[src/rtl/ft2232h_pkg.sv]
// Shared types and constants for the FT2232H sync-FIFO controllers.
// Holds level constants, byte type, counter width and TX state enum.
package ft2232h_pkg;

  localparam logic LO = 1'b0;
  localparam logic HI = 1'b1;

  localparam int COUNT_W = 32;

  typedef logic [7:0] byte_t;

  typedef enum logic {
    ST_IDLE = 1'b0,
    ST_SEND = 1'b1
  } tx_state_t;

endpackage

[src/rtl/sync_fifo.sv]
// Single-clock FIFO with MSB-extended pointers.
// Ports: clk, rst_n, push/push_data, pop/pop_data, full, empty, level.
module sync_fifo #(
  parameter int WIDTH  = 8,
  parameter int DEPTH  = 16,
  parameter int ADDR_W = $clog2(DEPTH)
) (
  input  logic             clk,
  input  logic             rst_n,
  input  logic             push,
  input  logic [WIDTH-1:0] push_data,
  input  logic             pop,
  output logic [WIDTH-1:0] pop_data,
  output logic             full,
  output logic             empty,
  output logic [ADDR_W:0]  level
);

  logic [WIDTH-1:0] mem [DEPTH];
  logic [ADDR_W:0]  wptr;
  logic [ADDR_W:0]  rptr;
  logic             do_push;
  logic             do_pop;

  assign full =
    (wptr[ADDR_W] != rptr[ADDR_W]) &&
    (wptr[ADDR_W-1:0] == rptr[ADDR_W-1:0]);
  assign empty = (wptr == rptr);
  assign level = wptr - rptr;

  assign do_push = push & ~full;
  assign do_pop  = pop & ~empty;

  assign pop_data = mem[rptr[ADDR_W-1:0]];

  always_ff @(posedge clk) begin
    if (do_push) begin
      mem[wptr[ADDR_W-1:0]] <= push_data;
    end
  end

  always_ff @(posedge clk or negedge rst_n) begin
    if (!rst_n) begin
      wptr <= '0;
      rptr <= '0;
    end else begin
      if (do_push) begin
        wptr <= wptr + (ADDR_W+1)'(1);
      end
      if (do_pop) begin
        rptr <= rptr + (ADDR_W+1)'(1);
      end
    end
  end

endmodule

[src/rtl/ft2232h_tx_ctrl.sv]
// FT2232H sync-FIFO write controller: buffer, output register, counter.
// Ports: clkout_i, rst_n_i, din_*, txe_i, data_o, wr_n_o, level_o, tx_count_o.
module ft2232h_tx_ctrl
  import ft2232h_pkg::*;
#(
  parameter int DEPTH  = 16,
  parameter int ADDR_W = $clog2(DEPTH)
) (
  input  logic               clkout_i,
  input  logic               rst_n_i,
  input  logic [7:0]         din_i,
  input  logic               din_valid_i,
  output logic               din_ready_o,
  input  logic               txe_i,
  output logic [7:0]         data_o,
  output logic               wr_n_o,
  output logic [ADDR_W:0]    level_o,
  output logic [COUNT_W-1:0] tx_count_o
);

  tx_state_t          state_q;
  tx_state_t          state_d;
  logic               wr_n_q;
  byte_t              data_q;
  logic [COUNT_W-1:0] tx_count_q;

  logic  full;
  logic  empty;
  byte_t head;
  logic  push;
  logic  load;
  logic  accepted;

  // Ready comes only from the registered full flag.
  assign din_ready_o = ~full;
  assign push        = din_valid_i & ~full;
  assign accepted    = (wr_n_q == LO) && (txe_i == LO);

  sync_fifo #(
    .WIDTH  (8),
    .DEPTH  (DEPTH),
    .ADDR_W (ADDR_W)
  ) u_fifo (
    .clk       (clkout_i),
    .rst_n     (rst_n_i),
    .push      (push),
    .push_data (din_i),
    .pop       (load),
    .pop_data  (head),
    .full      (full),
    .empty     (empty),
    .level     (level_o)
  );

  always_comb begin
    state_d = state_q;
    load    = LO;
    unique case (1'b1)
      (state_q == ST_IDLE): begin
        if (!empty) begin
          load    = HI;
          state_d = ST_SEND;
        end
      end
      (state_q == ST_SEND): begin
        if (accepted) begin
          if (!empty) begin
            load = HI;
          end else begin
            state_d = ST_IDLE;
          end
        end
      end
      default: begin
        state_d = ST_IDLE;
      end
    endcase
  end

  always_ff @(posedge clkout_i or negedge rst_n_i) begin
    if (!rst_n_i) begin
      state_q <= ST_IDLE;
      wr_n_q  <= HI;
    end else begin
      state_q <= state_d;
      wr_n_q  <= (state_d != ST_SEND);
    end
  end

  // Held byte keeps its value once the buffer runs dry.
  always_ff @(posedge clkout_i or negedge rst_n_i) begin
    if (!rst_n_i) begin
      data_q <= 8'h00;
    end else if (load) begin
      data_q <= head;
    end
  end

  always_ff @(posedge clkout_i or negedge rst_n_i) begin
    if (!rst_n_i) begin
      tx_count_q <= '0;
    end else if (accepted) begin
      tx_count_q <= tx_count_q + COUNT_W'(1);
    end
  end

  assign data_o     = data_q;
  assign wr_n_o     = wr_n_q;
  assign tx_count_o = tx_count_q;

endmodule

[config.mk]
export PLATFORM = asap7
export DESIGN_NAME = ft2232h_tx_ctrl
export DESIGN_NICKNAME = d
export VERILOG_FILES = /design/src/rtl/ft2232h_pkg.sv /design/src/rtl/sync_fifo.sv /design/src/rtl/ft2232h_tx_ctrl.sv
export SDC_FILE = /design/constraint.sdc
export NUM_CORES = 1
export LEC_CHECK = 0
export ABC_AREA = 1
export BUFFER_PORTS_ARGS = -buffer_cell BUFx2_ASAP7_75t_R
export CORE_ASPECT_RATIO = 0.75
export CORE_MARGIN = 0.75
export CORE_UTILIZATION = 35
export CORNER = TC
export CTS_CLUSTER_DIAMETER = 25
export DETAILED_ROUTE_END_ITERATION = 8
export GPL_TIMING_DRIVEN = 1
export PLACE_DENSITY = 0.59
export SKIP_LAST_GASP = 1
export SYNTH_ARGS = -nofsm -noshare
export SYNTH_HDL_FRONTEND = slang
export SYNTH_SLANG_ARGS = --single-unit
[constraint.sdc]
# times in ps, capacitances in fF
create_clock -name clkout_i -period 350 [get_ports clkout_i]
set_clock_uncertainty 15 [all_clocks]
set_input_delay 35 -clock clkout_i [delete_from_list [all_inputs] [get_ports clkout_i]]
set_output_delay 35 -clock clkout_i [all_outputs]
set_load 10 [all_outputs]
[asap7_excerpts/config.mk]
# Excerpt of asap7/config.mk
# The design's config.mk overrides what is set with ?=.
export DONT_USE_CELLS          = *x1p*_ASAP7* *xp*_ASAP7*
export DONT_USE_CELLS          += SDF* ICG*
export IO_PLACER_H             ?= M4
export IO_PLACER_V             ?= M5
export MIN_ROUTING_LAYER       ?= M2
export MIN_CLK_ROUTING_LAYER   ?= M4
export MAX_ROUTING_LAYER       ?= M7
[asap7_excerpts/tech.lef]
# Excerpt of asap7/lef/asap7_tech_1x_201209.lef
LAYER M2
  TYPE ROUTING ;
  DIRECTION HORIZONTAL ;
  WIDTH 0.018 ;
  PITCH 0.045 0.036 ;
END M2
LAYER M3
  TYPE ROUTING ;
  DIRECTION VERTICAL ;
  PITCH 0.036 ;
  WIDTH 0.018 ;
END M3
LAYER M4
  TYPE ROUTING ;
  DIRECTION HORIZONTAL ;
  PITCH 0.048 ;
  WIDTH 0.024 ;
END M4
LAYER M5
  TYPE ROUTING ;
  DIRECTION VERTICAL ;
  PITCH 0.048 ;
  WIDTH 0.024 ;
END M5
LAYER M6
  TYPE ROUTING ;
  DIRECTION HORIZONTAL ;
  PITCH 0.064 ;
  WIDTH 0.032 ;
END M6
LAYER M7
  TYPE ROUTING ;
  DIRECTION VERTICAL ;
  PITCH 0.064 ;
  WIDTH 0.032 ;
  TYPE ROUTING ;
  DIRECTION VERTICAL ;
END M7
# Excerpt of asap7/lef/asap7sc7p5t_28_R_1x_220121a.lef
SITE asap7sc7p5t
  CLASS CORE ;
  SIZE 0.054 BY 0.270 ;
END asap7sc7p5t
[asap7_excerpts/setRC.tcl]
# Excerpt of asap7/setRC.tcl
# Resistance in kohm and capacitance in fF, per um of wire. Final timing uses extracted values instead.
set_layer_rc -layer M2 -resistance 4.62311E-02 -capacitance 1.84542E-01
set_layer_rc -layer M3 -resistance 3.63251E-02 -capacitance 1.53955E-01
set_layer_rc -layer M4 -resistance 2.03083E-02 -capacitance 1.89434E-01
set_layer_rc -layer M5 -resistance 1.93005E-02 -capacitance 1.71593E-01
set_layer_rc -layer M6 -resistance 1.18619E-02 -capacitance 1.76146E-01
set_layer_rc -layer M7 -resistance 1.25311E-02 -capacitance 1.47030E-01
set_wire_rc -signal -resistance 3.23151E-02 -capacitance 1.73323E-01
set_wire_rc -clock -resistance 5.13971E-02 -capacitance 1.44549E-01
[asap7_excerpts/cells.lib]
/* An excerpt, not the whole library; the values are those that the flow read. Cells: for some kinds
   of gate, the type with the most instances after synthesis (run 1). It also covers part of the
   worst setup path after synthesis (run 1). Some of that path's arcs have their delay table, with
   only the index points near the path's slews and loads. Of an arc's conditions, only those that
   set its delay on the path are kept. All files have the units and conditions of the first. Other
   cells, attributes and tables are omitted. */
/* asap7/lib/NLDM/asap7sc7p5t_INVBUF_RVT_TT_nldm_220122.lib.gz */
library (asap7sc7p5t_INVBUF_RVT_TT_nldm_211120) {
  delay_model : table_lookup;
  capacitive_load_unit (1,ff);
  leakage_power_unit : "1pW";
  time_unit : "1ps";
  voltage_unit : "1V";
  nom_temperature : 25;
  nom_voltage : 0.7;
  operating_conditions (PVT_0P7V_25C) {
    process : 1;
    temperature : 25;
    voltage : 0.7;
  }
  lu_table_template (delay_template_7x7_x1) {
    variable_1 : input_net_transition;
    variable_2 : total_output_net_capacitance;
  }
  cell (BUFx2_ASAP7_75t_R) {
    area : 0.0729;
    pin (Y) {
      direction : output;
      function : "A";
      timing () {
        related_pin : "A";
        timing_sense : positive_unate;
        timing_type : combinational;
        cell_rise (delay_template_7x7_x1) {
          index_1 ("20, 40, 80");
          index_2 ("2.88, 5.76, 11.52");
          values ( \
            "25.515, 31.5351, 43.0399", \
            "31.04, 37.1229, 48.6769", \
            "38.488, 44.615, 56.2311" \
          );
        }
      }
    }
    pin (A) {
      direction : input;
      capacitance : 0.534279;
    }
  }
  cell (INVx1_ASAP7_75t_R) {
    area : 0.04374;
    leakage_power () {
      value : 51.1588;
    }
    pin (Y) {
      direction : output;
      function : "!A";
    }
    pin (A) {
      direction : input;
      capacitance : 0.619928;
    }
  }
}
/* asap7/lib/NLDM/asap7sc7p5t_OA_RVT_TT_nldm_211120.lib.gz */
library (asap7sc7p5t_OA_RVT_TT_nldm_211120) {
  cell (OAI21x1_ASAP7_75t_R) {
    area : 0.11664;
    leakage_power () {
      value : 140.085;
    }
    pin (Y) {
      direction : output;
      function : "(!A1 * !A2) + (!B)";
    }
    pin (A1) {
      direction : input;
      capacitance : 1.1124;
    }
    pin (A2) {
      direction : input;
      capacitance : 0.952497;
    }
    pin (B) {
      direction : input;
      capacitance : 1.25069;
    }
  }
}
/* asap7/lib/NLDM/asap7sc7p5t_SEQ_RVT_TT_nldm_220123.lib */
library (asap7sc7p5t_SEQ_RVT_TT_nldm_220123) {
  lu_table_template (delay_template_7x7) {
    variable_1 : input_net_transition;
    variable_2 : total_output_net_capacitance;
  }
  cell (DFFASRHQNx1_ASAP7_75t_R) {
    area : 0.37908;
    pin (QN) {
      direction : output;
      function : "IQN";
      timing () {
        related_pin : "CLK";
        timing_sense : non_unate;
        timing_type : rising_edge;
        cell_rise (delay_template_7x7) {
          index_1 ("5, 10");
          index_2 ("1.44, 2.88");
          values ( \
            "56.4726, 65.0016", \
            "58.1956, 66.7304" \
          );
        }
      }
    }
    pin (CLK) {
      direction : input;
      capacitance : 0.462899;
    }
    pin (D) {
      direction : input;
      capacitance : 0.561679;
    }
    pin (RESETN) {
      direction : input;
      capacitance : 0.73979;
    }
    pin (SETN) {
      direction : input;
      capacitance : 1.07945;
    }
    ff (IQN,IQNN) {
      clear : "!SETN";
      clocked_on : "CLK";
      next_state : "!D";
      preset : "!RESETN";
    }
  }
  cell (DFFHQNx1_ASAP7_75t_R) {
    area : 0.2916;
    leakage_power () {
      value : 229.737;
    }
    pin (QN) {
      direction : output;
      function : "IQN";
    }
    pin (CLK) {
      direction : input;
      capacitance : 0.474736;
    }
    pin (D) {
      direction : input;
      capacitance : 0.558822;
    }
    ff (IQN,IQNN) {
      clocked_on : "CLK";
      next_state : "!D";
    }
  }
}
/* asap7/lib/NLDM/asap7sc7p5t_SIMPLE_RVT_TT_nldm_211120.lib.gz */
library (asap7sc7p5t_SIMPLE_RVT_TT_nldm_211120) {
  lu_table_template (delay_template_7x7_x1) {
    variable_1 : input_net_transition;
    variable_2 : total_output_net_capacitance;
  }
  cell (FAx1_ASAP7_75t_R) {
    area : 0.20412;
    pin (CON) {
      direction : output;
      function : "(!A * !B) + (!A * !CI) + (!B * !CI)";
    }
    pin (SN) {
      direction : output;
      function : "(A * B * !CI) + (A * !B * CI) + (!A * B * CI) + (!A * !B * !CI)";
      timing () {
        related_pin : "CI";
        timing_sense : positive_unate;
        timing_type : combinational;
        when : "(!A * B)";
        cell_fall (delay_template_7x7_x1) {
          index_1 ("20, 40, 80");
          index_2 ("5.76, 11.52");
          values ( \
            "136.04, 243.568", \
            "142.082, 249.458", \
            "154.739, 262.214" \
          );
        }
      }
    }
    pin (A) {
      direction : input;
      capacitance : 1.82696;
    }
    pin (B) {
      direction : input;
      capacitance : 1.99671;
    }
    pin (CI) {
      direction : input;
      capacitance : 1.49446;
    }
  }
  cell (NAND2x1_ASAP7_75t_R) {
    area : 0.08748;
    leakage_power () {
      value : 91.2355;
    }
    pin (Y) {
      direction : output;
      function : "(!A) + (!B)";
    }
    pin (A) {
      direction : input;
      capacitance : 0.990183;
    }
    pin (B) {
      direction : input;
      capacitance : 0.990331;
    }
  }
  cell (NOR2x1_ASAP7_75t_R) {
    area : 0.08748;
    pin (Y) {
      direction : output;
      function : "(!A * !B)";
      timing () {
        related_pin : "A";
        timing_sense : negative_unate;
        timing_type : combinational;
        cell_fall (delay_template_7x7_x1) {
          index_1 ("40, 80");
          index_2 ("0.72, 1.44, 2.88, 5.76");
          values ( \
            "18.1092, 21.9899, 28.065, 37.7846", \
            "24.4864, 29.4085, 37.7984, 50.833" \
          );
        }
      }
    }
    pin (A) {
      direction : input;
      capacitance : 1.00136;
    }
    pin (B) {
      direction : input;
      capacitance : 1.01718;
    }
  }
}
# Word level (Yosys, flattened, before mapping)
# Memories as Yosys holds them, arrays and structs flattened. A register that Yosys moved wholly into a read port is not among the register bits.
# Index checks and enable logic that the tools add are counted.
op_classes:
  mux: 7
  bitwise_logic: 9
  n_addsub: 4
  n_eq_ne: 3
  n_reduce_logical: 3
op_table:
  columns: ["op", "count"]
  rows:
  - ["$add A32 B1 Y32 const B", 1]
  - ["$add A5 B1 Y5 const B", 2]
  - ["$not A1 Y1", 6]
  - ["$eq A5 B5 Y1", 1]
  - ["$mux W1", 5]
  - ["$sub A5 B5 Y5", 1]
  - ["$eq A4 B4 Y1", 1]
  - ["$pmux W1 S2", 2]
  - ["$and A1 B1 Y1", 3]
  - ["$logic_and A1 B1 Y1", 2]
  - ["$logic_not A1 Y1", 1]
  - ["$ne A1 B1 Y1", 1]
totals:
  n_memories: 1
  ram_bits: 128
  inputBits: 12
  word_cells: 32
  out_inout_bits: 47
  ff_bits: 44
mem_list:
  columns: ["memory", "depth", "word_bits", "read_ports", "rd_clocked_by_memory_dff", "write_ports", "line_no", "text"]
  rows:
  - ["u_fifo.mem", 16, 8, 1, 1, 1, "sync_fifo.sv:19", "logic [WIDTH-1:0] mem [DEPTH];"]

# Depth between registers and ports, before layout
# Gate-level depths: netlist (run 1).
depth:
  depth_word: 7
  ltp_mapped: 10

# Modules after synthesis
# Synthesis (run 1) repeated with hierarchy kept, for this count alone.
hier_totals:
  cells_unflattened: 1341
  area_unflattened_um2: 171.680
modules_own_cells:
  columns: ["mod", "cells_per_inst", "n_inst", "area_each_um2"]
  rows:
  - ["sync_fifo", 1056, 1, 132.343]
  - ["ft2232h_tx_ctrl", 285, 1, 39.337]

# Worst setup path after synthesis (run 1)
# OpenSTA, ideal clock, no wires.
synth_path:
  path_type: "reg-to-output"
  from: "reg u_fifo.rptr[0]"
  to: "out level_o[1]"
  n_path_buf: 3
  path_stages_with_launch: 6
  setup_slack_ps: -118.3
  t_arrival_ps: 418.3
  path_cell_list: "DFFASRHQNx1 BUFx2 BUFx2 BUFx2 NOR2x1 FAx1"
synth_between:
  elab_chain_len: 1
synth_lines:
  columns: ["element", "line_no", "text"]
  rows:
  - ["start, declared", "sync_fifo.sv:21", "logic [ADDR_W:0] rptr;"]
  - ["start signal, assigned", "sync_fifo.sv:51", "rptr <= rptr + (ADDR_W+1)'(1);"]
  - ["$sub A5 B5 Y5", "sync_fifo.sv:29", "assign level = wptr - rptr;"]
  - ["end, declared", "ft2232h_tx_ctrl.sv:17", "output logic [ADDR_W:0] level_o,"]
# No other way between the ends.

# Worst setup path after layout (run 1)
layout_path:
  from: "reg u_fifo.wptr[1]"
  to: "out level_o[2]"
layout_between:
  elab_chain_len: 1
layout_lines:
  columns: ["element", "line_no", "text"]
  rows:
  - ["start, declared", "sync_fifo.sv:20", "logic [ADDR_W:0] wptr;"]
  - ["start signal, assigned", "sync_fifo.sv:48", "wptr <= wptr + (ADDR_W+1)'(1);"]
  - ["$sub A5 B5 Y5", "sync_fifo.sv:29", null]
# No other way between the ends.

# The excerpt's cells in the synthesized netlist (run 1)
synth_cell_usage:
  columns: ["cell_type", "count", "total_area_um2"]
  rows:
  - ["OAI21x1", 298, 34.759]
  - ["INVx1", 222, 9.710]
  - ["DFFHQNx1", 128, 37.325]
  - ["NAND2x1", 99, 8.661]
  - ["NOR2x1", 88, 7.698]
  - ["DFFASRHQNx1", 52, 19.712]
  - ["BUFx2", 37, 2.697]
  - ["FAx1", 2, 0.408]
  - ["types not in the excerpt (23)", 268, 32.907]
  - ["all cells", 1194, 153.877]

# Slew, load and delay along the worst setup path after synthesis (run 1)
# OpenSTA, ideal clock, no wires.
synth_launch:
  path_type: "reg-to-output"
  launch_clock_arrival_ps: 0.0
synth_path_arcs:
  columns: ["cell_type", "arc", "edges", "input_slew_ps", "fanout", "load_fF", "cell_delay_ps"]
  rows:
  - ["DFFASRHQNx1", "CLK to QN", "rise to rise", 0.0, 3, 1.99, 58.0]
  - ["BUFx2", "A to Y", "rise to rise", 31.3, 10, 6.02, 35.2]
  - ["BUFx2", "A to Y", "rise to rise", 30.3, 10, 8.73, 40.4]
  - ["BUFx2", "A to Y", "rise to rise", 41.9, 10, 9.57, 45.1]
  - ["NOR2x1", "A to Y", "rise to fall", 45.7, 1, 1.49, 23.3]
  - ["FAx1", "CI to SN", "fall to fall", 23.8, 1, 10.00, 216.3]
synth_path_end:
  t_arrival_ps: 418.3
  required_time_ps: 300.0
  setup_slack_ps: -118.3

==> results of run 1 <==
kinds of logic (layout without fill, tap and decap cells):
family,Yosys count,in the layout,share of synthesized area (%)
AO/OA/AOI/OAI,426,426,32.1
XOR/XNOR,36,36,3.75
adder cells (fa/ha/maj),2,2,0.265
buffers and inverters,280,385,10.1
flip-flops,180,180,37.1
other,1,52,0.0284
AND/OR/NAND/NOR,269,269,16.6
area by class of cell:
| type | count | area, um2 | area share (%) |
|---|---|---|---|
| timing repair buffer | 128 | 11.8 | 6.77 |
| tap | 134 | 3.91 | 2.24 |
| multi-input combinational | 733 | 81.3 | 46.6 |
| sequential | 180 | 57.0 | 32.7 |
| clock inverter | 6 | 0.773 | 0.443 |
| inverter | 225 | 10.0 | 5.75 |
| tie | 52 | 2.27 | 1.30 |
| clock buffer | 26 | 7.32 | 4.20 |
state kept, by name (all words and copies together) (netlist names):
register,flops
tx_count_o,32
u_fifo.wptr,5
wr_n_o,1
u_fifo.rptr,5
state_q,1
u_fifo.mem,128
data_o,8
stage by stage:
step                      setup slack [ps]  area [um2]  setup TNS, ps  cells  util (%)
after global placement                21.2         163              0   1426      37.3
after global routing                 -36.0         174          -91.3   1484      39.9
final                                -19.6         174          -40.7   1484      39.9
after detailed placement              17.0         163              0   1426      37.3
after floorplan                      -70.0         156          -70.0   1245         -
after CTS                            -33.6         173          -77.5   1475      39.6
layer usage:
metal,GRT usage [%],vias up,wire length [um]
M4,2.75,64,312
M1,-,4030,-
M3,14.7,482,1550
M2,24.8,6170,1770
M7,0,-,0
M6,0,0,0
M5,1.53,0,52
power breakdown:
| group | total, W | internal (W) | switching (W) |
|---|---|---|---|
| clock network | 0.000718 | 0.000450 | 0.000268 |
| registers | 0.00108 | 0.000974 | 0.000103 |
| logic | 0.00201 | 0.000710 | 0.00130 |
| total | 0.00380 | 0.00213 | 0.00167 |
timing repair:
action / CTS / global route
setup buffers: 9 / 6
pin swaps: 7 / 6
hold endpoints to repair: 27 / 0
gates cloned: 0 / 3
setup endpoints to repair: 5 / 82
hold buffers: 8 / 0
gates resized for setup: 20 / 11
worst max-delay path by stage:
stage	start	end	slack [ps]	depth (start not counted)
finish	u_fifo.wptr[1]$_DFFE_PN0P_	level_o[2]	-20	5
global route	u_fifo.wptr[0]$_DFFE_PN0P_	level_o[2]	-36	6
CTS	u_fifo.wptr[0]$_DFFE_PN0P_	level_o[2]	-34	6
detailed placement	u_fifo.rptr[1]$_DFFE_PN0P_	u_fifo.mem[6][1]$_DFFE_PP_	17	8
global placement	u_fifo.rptr[1]$_DFFE_PN0P_	u_fifo.mem[6][1]$_DFFE_PP_	21	8
floorplan	u_fifo.rptr[0]$_DFFE_PN0P_	level_o[1]	-70	5
synthesized netlist by cell type (all sizes together), types with 7 or more instances:
cell,count
OAI21,298
INV,225
DFFHQN,128
NAND2,109
NOR2,89
BUF,55
AOI21,52
DFFASRHQN,52
AND2,35
OA21,35
XOR2,34
AO21,18
AOI22,16
AND3,13
NOR3,12
NAND3,7
critical path: cells and delay by family (launching register included):
kind / cells / cell delay (ps)
buffers and inverters: 3 / 73
adders and majority gates: 2 / 100
DFF: 1 / 64
==> flow_metrics.tcl, run 1 <==
set metrics [dict create \
    status "finished with violations" \
    violations "negative setup slack" \
    tightestPinTransition_ps 249 \
    wl_per_cell_um 2.48 \
    yosys_most_used_dff "DFFHQNx1" \
    fin_crit_ps 370 \
    clk_pin_slew_ps 14 \
    slowest_stage "DFFASRHQNx1" \
    wl_mm 3.69 \
    root_buffer "BUFx8" \
    ant_nets 0 \
    crit_required_ps 300 \
    r2r_cells 9 \
    p_leak_nw 138 \
    hp-start "din_i[6]" \
    fmaxAchievable_ghz 2.71 \
    via_per_inst 7.24 \
    start_util_pct 35.2 \
    rrSetupSlack_ps 14 \
    period_share_pct 106 \
    grt_usage_pct 8.90 \
    die_h_um 19.7 \
    final_cell_mix "OAI21x1, INVx1, DFFHQNx1, NAND2x1, NOR2x1" \
    place_congestion 0.594 \
    power_w 0.00380 \
    synth-seq-cells 180 \
    mostFrequentLayoutCell "OAI21x1" \
    cap_violations 0 \
    clock_sinks 180 \
    first_iter_violations 149 \
    final_hold_viol_count 0 \
    dr.pass1.iters 4 \
    power_density_nw_per_um2 21800 \
    yosysUniqueCellTypes 31 \
    clk_latency_ps 83 \
    cts_made_buffers 17 \
    holdPathStages 4 \
    report.final.setup_viol 3 \
    synthTopCellsByArea "DFFHQNx1, OAI21x1, DFFASRHQNx1" \
    dr_total_vias 10700 \
    path_class "reg -> out" \
    core_area_um2 438 \
    portBuffers 58 \
    overflow 0 \
    ys_seq_area_share_pct 37.1 \
    grt_start_max_net_pins 34 \
    yosys_warnings 1 \
    cts_tree "built" \
    slew_headroom_pct 22.1 \
    hold-worst-slack_ps 7.89 \
    rows 67 \
    die_area_um2 505 \
    drc_errors 0 \
    die_w_um 25.7 \
    first_global_vias 9131 \
    fill_cells 2143 \
    r2r-start "u_fifo.wptr[0]$_DFFE_PN0P_" \
    grt_pass1_wl_mm 5.44 \
    pin_count 59 \
    hold_end "u_fifo.mem[2][6]$_DFFE_PP_" \
    h-tree-depth 4 \
    critPathLaunchType "register" \
    crit_path_end_kind "output pin" \
    cts_buffer_depth 2 \
    fin_ws_ps -19.6 \
    path_cells "BUFx6f > FAx1 > FAx1 > INVx1 > BUFx6f" \
    hpwl_mm 2.72 \
    synthesis.area_um2 154 \
    cpPeakStageDelay_ps 64 \
    irDropWorstVdd_uv 6490 \
    slew_violations 0 \
    drive_above_1_share_pct 21.1 \
    synth_top_area_share_pct 24.3 \
    path_max_fanout 8 \
    hold_path_class "in -> reg" \
    rsz0062_at_grt "yes" \
    yosys.area.top_type "DFFHQNx1" \
    worstPathArrival_ps 320 \
    rr_endpoint "u_fifo.mem[2][0]$_DFFE_PP_" \
    area_delta_synth_final_pct 13.4 \
    layout.nets 1351 \
    syn_inst 1194 \
    synth-async-reset-ratio_pct 28.9 \
    syn_avg_cell_area_um2 0.129 \
    antenna_cells 0 \
]
Note: power is estimated with default switching activity, not from simulation.
==> run 2, diff against run 1 <==
--- a/config.mk
+++ b/config.mk
@@ -5,7 +5,6 @@
 export SDC_FILE = /design/constraint.sdc
 export NUM_CORES = 1
 export LEC_CHECK = 0
-export ABC_AREA = 1
 export BUFFER_PORTS_ARGS = -buffer_cell BUFx2_ASAP7_75t_R
 export CORE_ASPECT_RATIO = 0.75
 export CORE_MARGIN = 0.75
@@ -14,7 +13,7 @@
 export CTS_CLUSTER_DIAMETER = 25
 export DETAILED_ROUTE_END_ITERATION = 8
 export GPL_TIMING_DRIVEN = 1
-export PLACE_DENSITY = 0.59
+export PLACE_DENSITY = 0.6
 export SKIP_LAST_GASP = 1
 export SYNTH_ARGS = -nofsm -noshare
 export SYNTH_HDL_FRONTEND = slang
==> flow_metrics.tcl, run 2 <==
set metrics [dict create \
    status "finished with violations" \
    violations "negative setup slack" \
    clk_latency_ps 81 \
    drive_above_1_share_pct 30.1 \
    p_sw_share_pct 37.2 \
    dr.pass1.iters 3 \
    p_leak_nw 112 \
    rows 60 \
    first_iter_violations 208 \
    root_buffer "BUFx8" \
    drc_errors 0 \
    cts_made_buffers 17 \
    fill_cells 1707 \
    crit_path_end_kind "output pin" \
    synth-compound-area-share_pct 18.4 \
    path_max_fanout 2 \
    clkPwrFrac_pct 18.5 \
    final_cell_area_um2 145 \
    use_m3_pct 11.9 \
    yosys.area.top_type "DFFHQNx1" \
    report.final.setup_viol 3 \
    synth-seq-cells 180 \
    synthAdderAreaFrac_pct 0.527 \
    hpwl_mm 1.67 \
    tightestPinTransition_ps 107 \
    layout.nets 1061 \
    portBuffers 58 \
    place_congestion 0.555 \
    synthTopCellsByArea "DFFHQNx1, DFFASRHQNx1, NOR2x1" \
    largest_register_ffs 128 \
    clock_sinks 180 \
    grt-busiest-layer "M2" \
    syn_inst 928 \
    die_h_um 18.0 \
    ys_seq_area_share_pct 44.8 \
    yosys_most_used_dff "DFFHQNx1" \
    synth_top_area_share_pct 29.3 \
    synthXorXnorAreaFrac_pct 5.93 \
    final_util_pct 40.8 \
    synth-async-reset-ratio_pct 28.9 \
    grtUsagem4_pct 2.51 \
    clk_pin_slew_ps 14 \
    yosys_warnings 1 \
    period_share_pct 110 \
    overflow 0 \
    dr_total_vias 8329 \
    pwr-share-seq_pct 34.3 \
    placed_cell_area_um2 134 \
    synth_comb_area_leader "simple AND/OR/NAND/NOR gates" \
    die_area_um2 424 \
    synth_most_common_cell "DFFHQNx1" \
    synthTopCellsByCount "DFFHQNx1, NOR2x1, INVx1, AO21x1, NAND2x1" \
    grt_start_max_net_pins 131 \
    grt_usage_pct 7.39 \
    fmaxAchievable_ghz 2.59 \
    via_per_inst 7.06 \
    final_cell_mix "DFFHQNx1, NOR2x1, INVx1, AO21x1, NAND2x1" \
    core_area_um2 356 \
    yosysUniqueCellTypes 34 \
    area_delta_synth_final_pct 14.1 \
    die_w_um 23.5 \
    internal-power_w 0.00243 \
    path_class "reg -> out" \
    power_density_nw_per_um2 26600 \
    critPathLaunchType "register" \
    wl_mm 2.55 \
    h-tree-depth 4 \
    comb_power_share_pct 47.2 \
    first_global_vias 7092 \
    final_hold_viol_count 0 \
    pin_count 59 \
    antenna_cells 0 \
    fin_crit_ps 387 \
    rsz0062_at_grt "yes" \
    synth-simple-area-share_pct 20.3 \
    ant_nets 0 \
    cap_violations 0 \
    start_util_pct 35.8 \
    cts_tree "built" \
    slew_violations 0 \
    cts_buffer_depth 2 \
    grt_pass1_wl_mm 3.88 \
    mostFrequentLayoutCell "DFFHQNx1" \
    slew_headroom_pct 66.5 \
    fin_ws_ps -36.6 \
    hold_path_class "in -> reg" \
    power_switching_w 0.00144 \
    wl_per_cell_um 2.16 \
    irDropWorstVdd_uv 11200 \
    grtUsagem2_pct 20.5 \
    synthesis.area_um2 127 \
    syn_avg_cell_area_um2 0.137 \
    crit_required_ps 300 \
    worstPathArrival_ps 337 \
]
-- run 2: changes by cell type after synthesis, moves of 28 or more --
| cell | delta |
|---|---|
| AND2x2 | -28 |
| NOR2x1 | +39 |
| XNOR2x2 | +37 |
| INVx1 | -104 |
| AO21x1 | +97 |
| OA211x2 | +64 |
| OAI21x1 | -296 |
| AOI21x1 | -36 |
-- run 2: final timing paths --
path	startpoint	cells after the start	slack, ps	end
max	u_fifo.rptr[0]$_DFFE_PN0P_	8	-37	level_o[2]
min	din_i[5]	3	4	u_fifo.mem[3][5]$_DFFE_PP_
max reg2reg	u_fifo.rptr[0]$_DFFE_PN0P_	9	4	data_o[6]$_DFFE_PN0P_
min reg2reg	data_o[3]$_DFFE_PN0P_	1	43	data_o[3]$_DFFE_PN0P_
max in group asynchronous	rst_n_i	5	235	wr_n_o$_DFF_PN1_
min in group asynchronous	rst_n_i	5	14	tx_count_o[0]$_DFFE_PN0P_
-- run 2: layout make-up --
cell class	instances	area, um2	share of cell area [%]
tie	52	2.27	1.57
multi-input combinational	559	57.9	39.9
tap	120	3.50	2.41
clock buffer	23	7.01	4.83
timing repair buffer	119	11.1	7.62
inverter	118	5.22	3.59
clock inverter	9	1.30	0.893
sequential	180	57.0	39.2
-- run 2: logic make-up (layout without fill, tap and decap cells) --
group,Yosys count,in the layout
flops,180,180
xor+xnor,47,47
compound gates,228,228
simple gates,280,280
buf+inv,188,269
fa+ha+maj,4,4
other cells,1,52
-- run 2: repair_timing --
item / 4_1_cts / 5_1_grt
hold buffers: 16 / 0
cloned: 0 / 1
pin swaps: 7 / 13
setup endpoints to repair: 5 / 71
gates resized for setup: 14 / 12
setup buffers: 6 / 1
hold endpoints to repair: 149 / 0
-- run 2: per-layer routing --
layer / wire (um) / up-vias
M5: 55 / 0
M6: 0 / 0
M7: 0 / -
M4: 201 / 70
M2: 1240 / 4648
M1: - / 3226
M3: 1050 / 385
-- run 2: stage by stage --
stage                     instances  power (W)  setup slack (ps)  setup TNS, ps  hold WS (ps)
after CTS                      1178    0.00384             -42.8           -125         0.120
after global placement         1124    0.00307              15.4              0          38.1
after detailed placement       1124    0.00307              13.6              0          38.0
after floorplan                 979    0.00286             -57.1          -57.1         -6.67
after global routing           1180    0.00399             -51.6           -175         0.395
final                          1180    0.00387             -36.6           -103          3.88
-- run 2: power groups by stage --
stage / registers (W) / logic (W) / clock network (W)
finish: 0.00133 / 0.00183 / 0.000718
global route: 0.00135 / 0.00190 / 0.000746
CTS: 0.00132 / 0.00179 / 0.000725
detailed placement: 0.00134 / 0.00173 / 0
global placement: 0.00134 / 0.00172 / 0
floorplan: 0.00132 / 0.00154 / 0
-- run 2: critical path, cell delays in order (launching register included) --
cell and delay (ps):
DFFASRHQNx1 61, BUFx3 25, INVx5 7, AND2x4 19
FAx1 29, BUFx3 28, FAx1 41, INVx1 21
BUFx6f 26
==> run 3, diff against run 2 <==
--- a/config.mk
+++ b/config.mk
@@ -7,13 +7,14 @@
 export LEC_CHECK = 0
 export BUFFER_PORTS_ARGS = -buffer_cell BUFx2_ASAP7_75t_R
 export CORE_ASPECT_RATIO = 0.75
-export CORE_MARGIN = 0.75
+export CORE_MARGIN = 0.5
 export CORE_UTILIZATION = 35
 export CORNER = TC
 export CTS_CLUSTER_DIAMETER = 25
 export DETAILED_ROUTE_END_ITERATION = 8
 export GPL_TIMING_DRIVEN = 1
-export PLACE_DENSITY = 0.6
+export PLACE_DENSITY = 0.58
+export SKIP_CTS_REPAIR_TIMING = 1
 export SKIP_LAST_GASP = 1
 export SYNTH_ARGS = -nofsm -noshare
 export SYNTH_HDL_FRONTEND = slang
==> constraint.sdc (replaced) <==
# times in ps, capacitances in fF
create_clock -name clkout_i -period 470 [get_ports clkout_i]
set_clock_uncertainty 15 [all_clocks]
set_input_delay 47 -clock clkout_i [delete_from_list [all_inputs] [get_ports clkout_i]]
set_output_delay 47 -clock clkout_i [all_outputs]
set_load 10 [all_outputs]
==> flow_metrics.tcl, run 3 (same netlist as run 2, synthesis figures left out) <==
set metrics [dict create \
    p_sw_share_pct 38.4 \
    h-tree-depth 4 \
    r2r-start "u_fifo.wptr[0]$_DFFE_PN0P_" \
    final_util_pct 38.2 \
    setup-tns-final_ps 0 \
    via_per_inst 7.09 \
    path_max_fanout 8 \
    slew_headroom_pct 47.9 \
    internal-power_w 0.00167 \
    wl_mm 2.49 \
    critPathLaunchType "register" \
    place_congestion 0.571 \
    crit_required_ps 408 \
    core_area_um2 362 \
    wl_per_cell_um 2.19 \
    grt_usage_pct 7.74 \
    cts_buffer_depth 2 \
    drive_above_1_share_pct 26.3 \
    cts_tree "built" \
    power_density_nw_per_um2 19600 \
    dr.pass1.iters 4 \
    fmaxAchievable_ghz 2.23 \
    crit_path_end_kind "output pin" \
    p_leak_nw 99.3 \
    worstPathArrival_ps 387 \
    hpwl_mm 1.69 \
    dr_total_vias 8058 \
    die_w_um 23.0 \
    rr_endpoint "u_fifo.mem[2][1]$_DFFE_PP_" \
    slew_violations 0 \
    rrSetupSlack_ps 80 \
    die_h_um 17.5 \
    holdPathStages 2 \
    area_delta_synth_final_pct 8.52 \
    largest_register_ffs 128 \
    grt_pass1_wl_mm 3.85 \
    clock_sinks 180 \
    fin_crit_ps 449 \
    pwr-share-seq_pct 36.9 \
    pin_count 59 \
    clk_latency_ps 82 \
    first_iter_violations 205 \
    mostFrequentLayoutCell "DFFHQNx1" \
    portBuffers 58 \
    status "completed" \
    die_area_um2 403 \
    overflow 0 \
    final_hold_viol_count 0 \
    period_share_pct 95.6 \
    hp-start "din_i[1]" \
    tightestPinTransition_ps 167 \
    root_buffer "BUFx8" \
    path_class "reg -> out" \
    cap_violations 0 \
    antenna_cells 0 \
    slowest_stage "DFFASRHQNx1" \
    cpPeakStageDelay_ps 87 \
    r2r_cells 5 \
    rsz0062_at_grt "no" \
    cp_common_cell "MAJx2" \
    report.final.setup_viol 0 \
    first_global_vias 6800 \
    drc_errors 0 \
    cts_made_buffers 17 \
    final_cell_mix "DFFHQNx1, NOR2x1, INVx1, AO21x1, NAND2x1" \
    start_util_pct 35.2 \
    layout.nets 1015 \
    hold-worst-slack_ps 0.722 \
    clk_pin_slew_ps 14 \
    rows 61 \
    irDropWorstVdd_uv 5030 \
    clkPwrFrac_pct 17.4 \
    hold_end "u_fifo.mem[6][1]$_DFFE_PP_" \
    grt_start_max_net_pins 81 \
    power_switching_w 0.00104 \
    ant_nets 0 \
    comb_power_share_pct 45.7 \
    power_w 0.00271 \
    hold_path_class "in -> reg" \
    path_cells "INVx1 > FAx1 > MAJx2 > MAJx2 > XNOR2x2 > BUFx2" \
]
run 3: changes by cell type in the layout (fill, tap and decap cells not counted), moves of 4 or more:
cell / delta
BUFx3: -23
NAND2x2: -5
BUFx24: -4
BUFx6f: -14
BUFx2: -4
NAND2x1: +5
run 3: per-layer routing:
layer  share of wire [%]  vias up  global-route usage [%]  routed length, um
M4                   8.4       64                    2.28                209
M1                     -     3135                       -                  -
M2                    51     4469                    23.2               1280
M5                   2.4        0                    2.09                 59
M6                     0        0                       0                  0
M7                     0        -                       0                  0
M3                    38      390                    11.2                942
run 3: layout make-up:
cell class | instances | area, um2
fill | 1721 | 224
clock inverter | 10 | 1.08
inverter | 118 | 5.16
tap | 122 | 3.56
timing repair buffer | 73 | 5.51
multi-input combinational | 559 | 57.6
sequential | 180 | 57.0
clock buffer | 22 | 6.01
tie | 52 | 2.27
run 3: worst max-delay path, delay by kind of cell (launching register included):
kind,cells,cell delay [ps]
buffers and inverters,2,73
adder cells (fa/ha/maj),3,107
XOR/XNOR,1,34
flip-flops,1,87
run 3: per-stage QoR:
stage / setup WS [ps] / std cells / cell area (um2)
after detailed placement: 82.1 / 1098 / 131
after global routing: 10.2 / 1136 / 138
after global placement: 84.5 / 1098 / 131
final: 20.6 / 1136 / 138
after floorplan: 16.2 / 979 / 130
after CTS: 23.7 / 1130 / 138
run 3: power groups by stage:
stage | clock network (W) | logic, W | registers (W)
finish | 0.000471 | 0.00124 | 0.00100
global route | 0.000492 | 0.00130 | 0.00102
floorplan | 0 | 0.00114 | 0.000984
CTS | 0.000478 | 0.00124 | 0.00100
detailed placement | 0 | 0.00124 | 0.00102
global placement | 0 | 0.00123 | 0.00102
run 3: worst max path at each step:
stage,start,endpoint,slack (ps)
4_1_cts,u_fifo.rptr[1]$_DFFE_PN0P_,level_o[4],24
2_1_floorplan,u_fifo.rptr[0]$_DFFE_PN0P_,level_o[1],16
5_1_grt,u_fifo.rptr[1]$_DFFE_PN0P_,level_o[4],10
3_3_place_gp,u_fifo.wptr[2]$_DFFE_PN0P_,u_fifo.mem[2][1]$_DFFE_PP_,84
6_report,u_fifo.rptr[1]$_DFFE_PN0P_,level_o[4],21
3_5_place_dp,u_fifo.rptr[1]$_DFFE_PN0P_,u_fifo.mem[2][1]$_DFFE_PP_,82
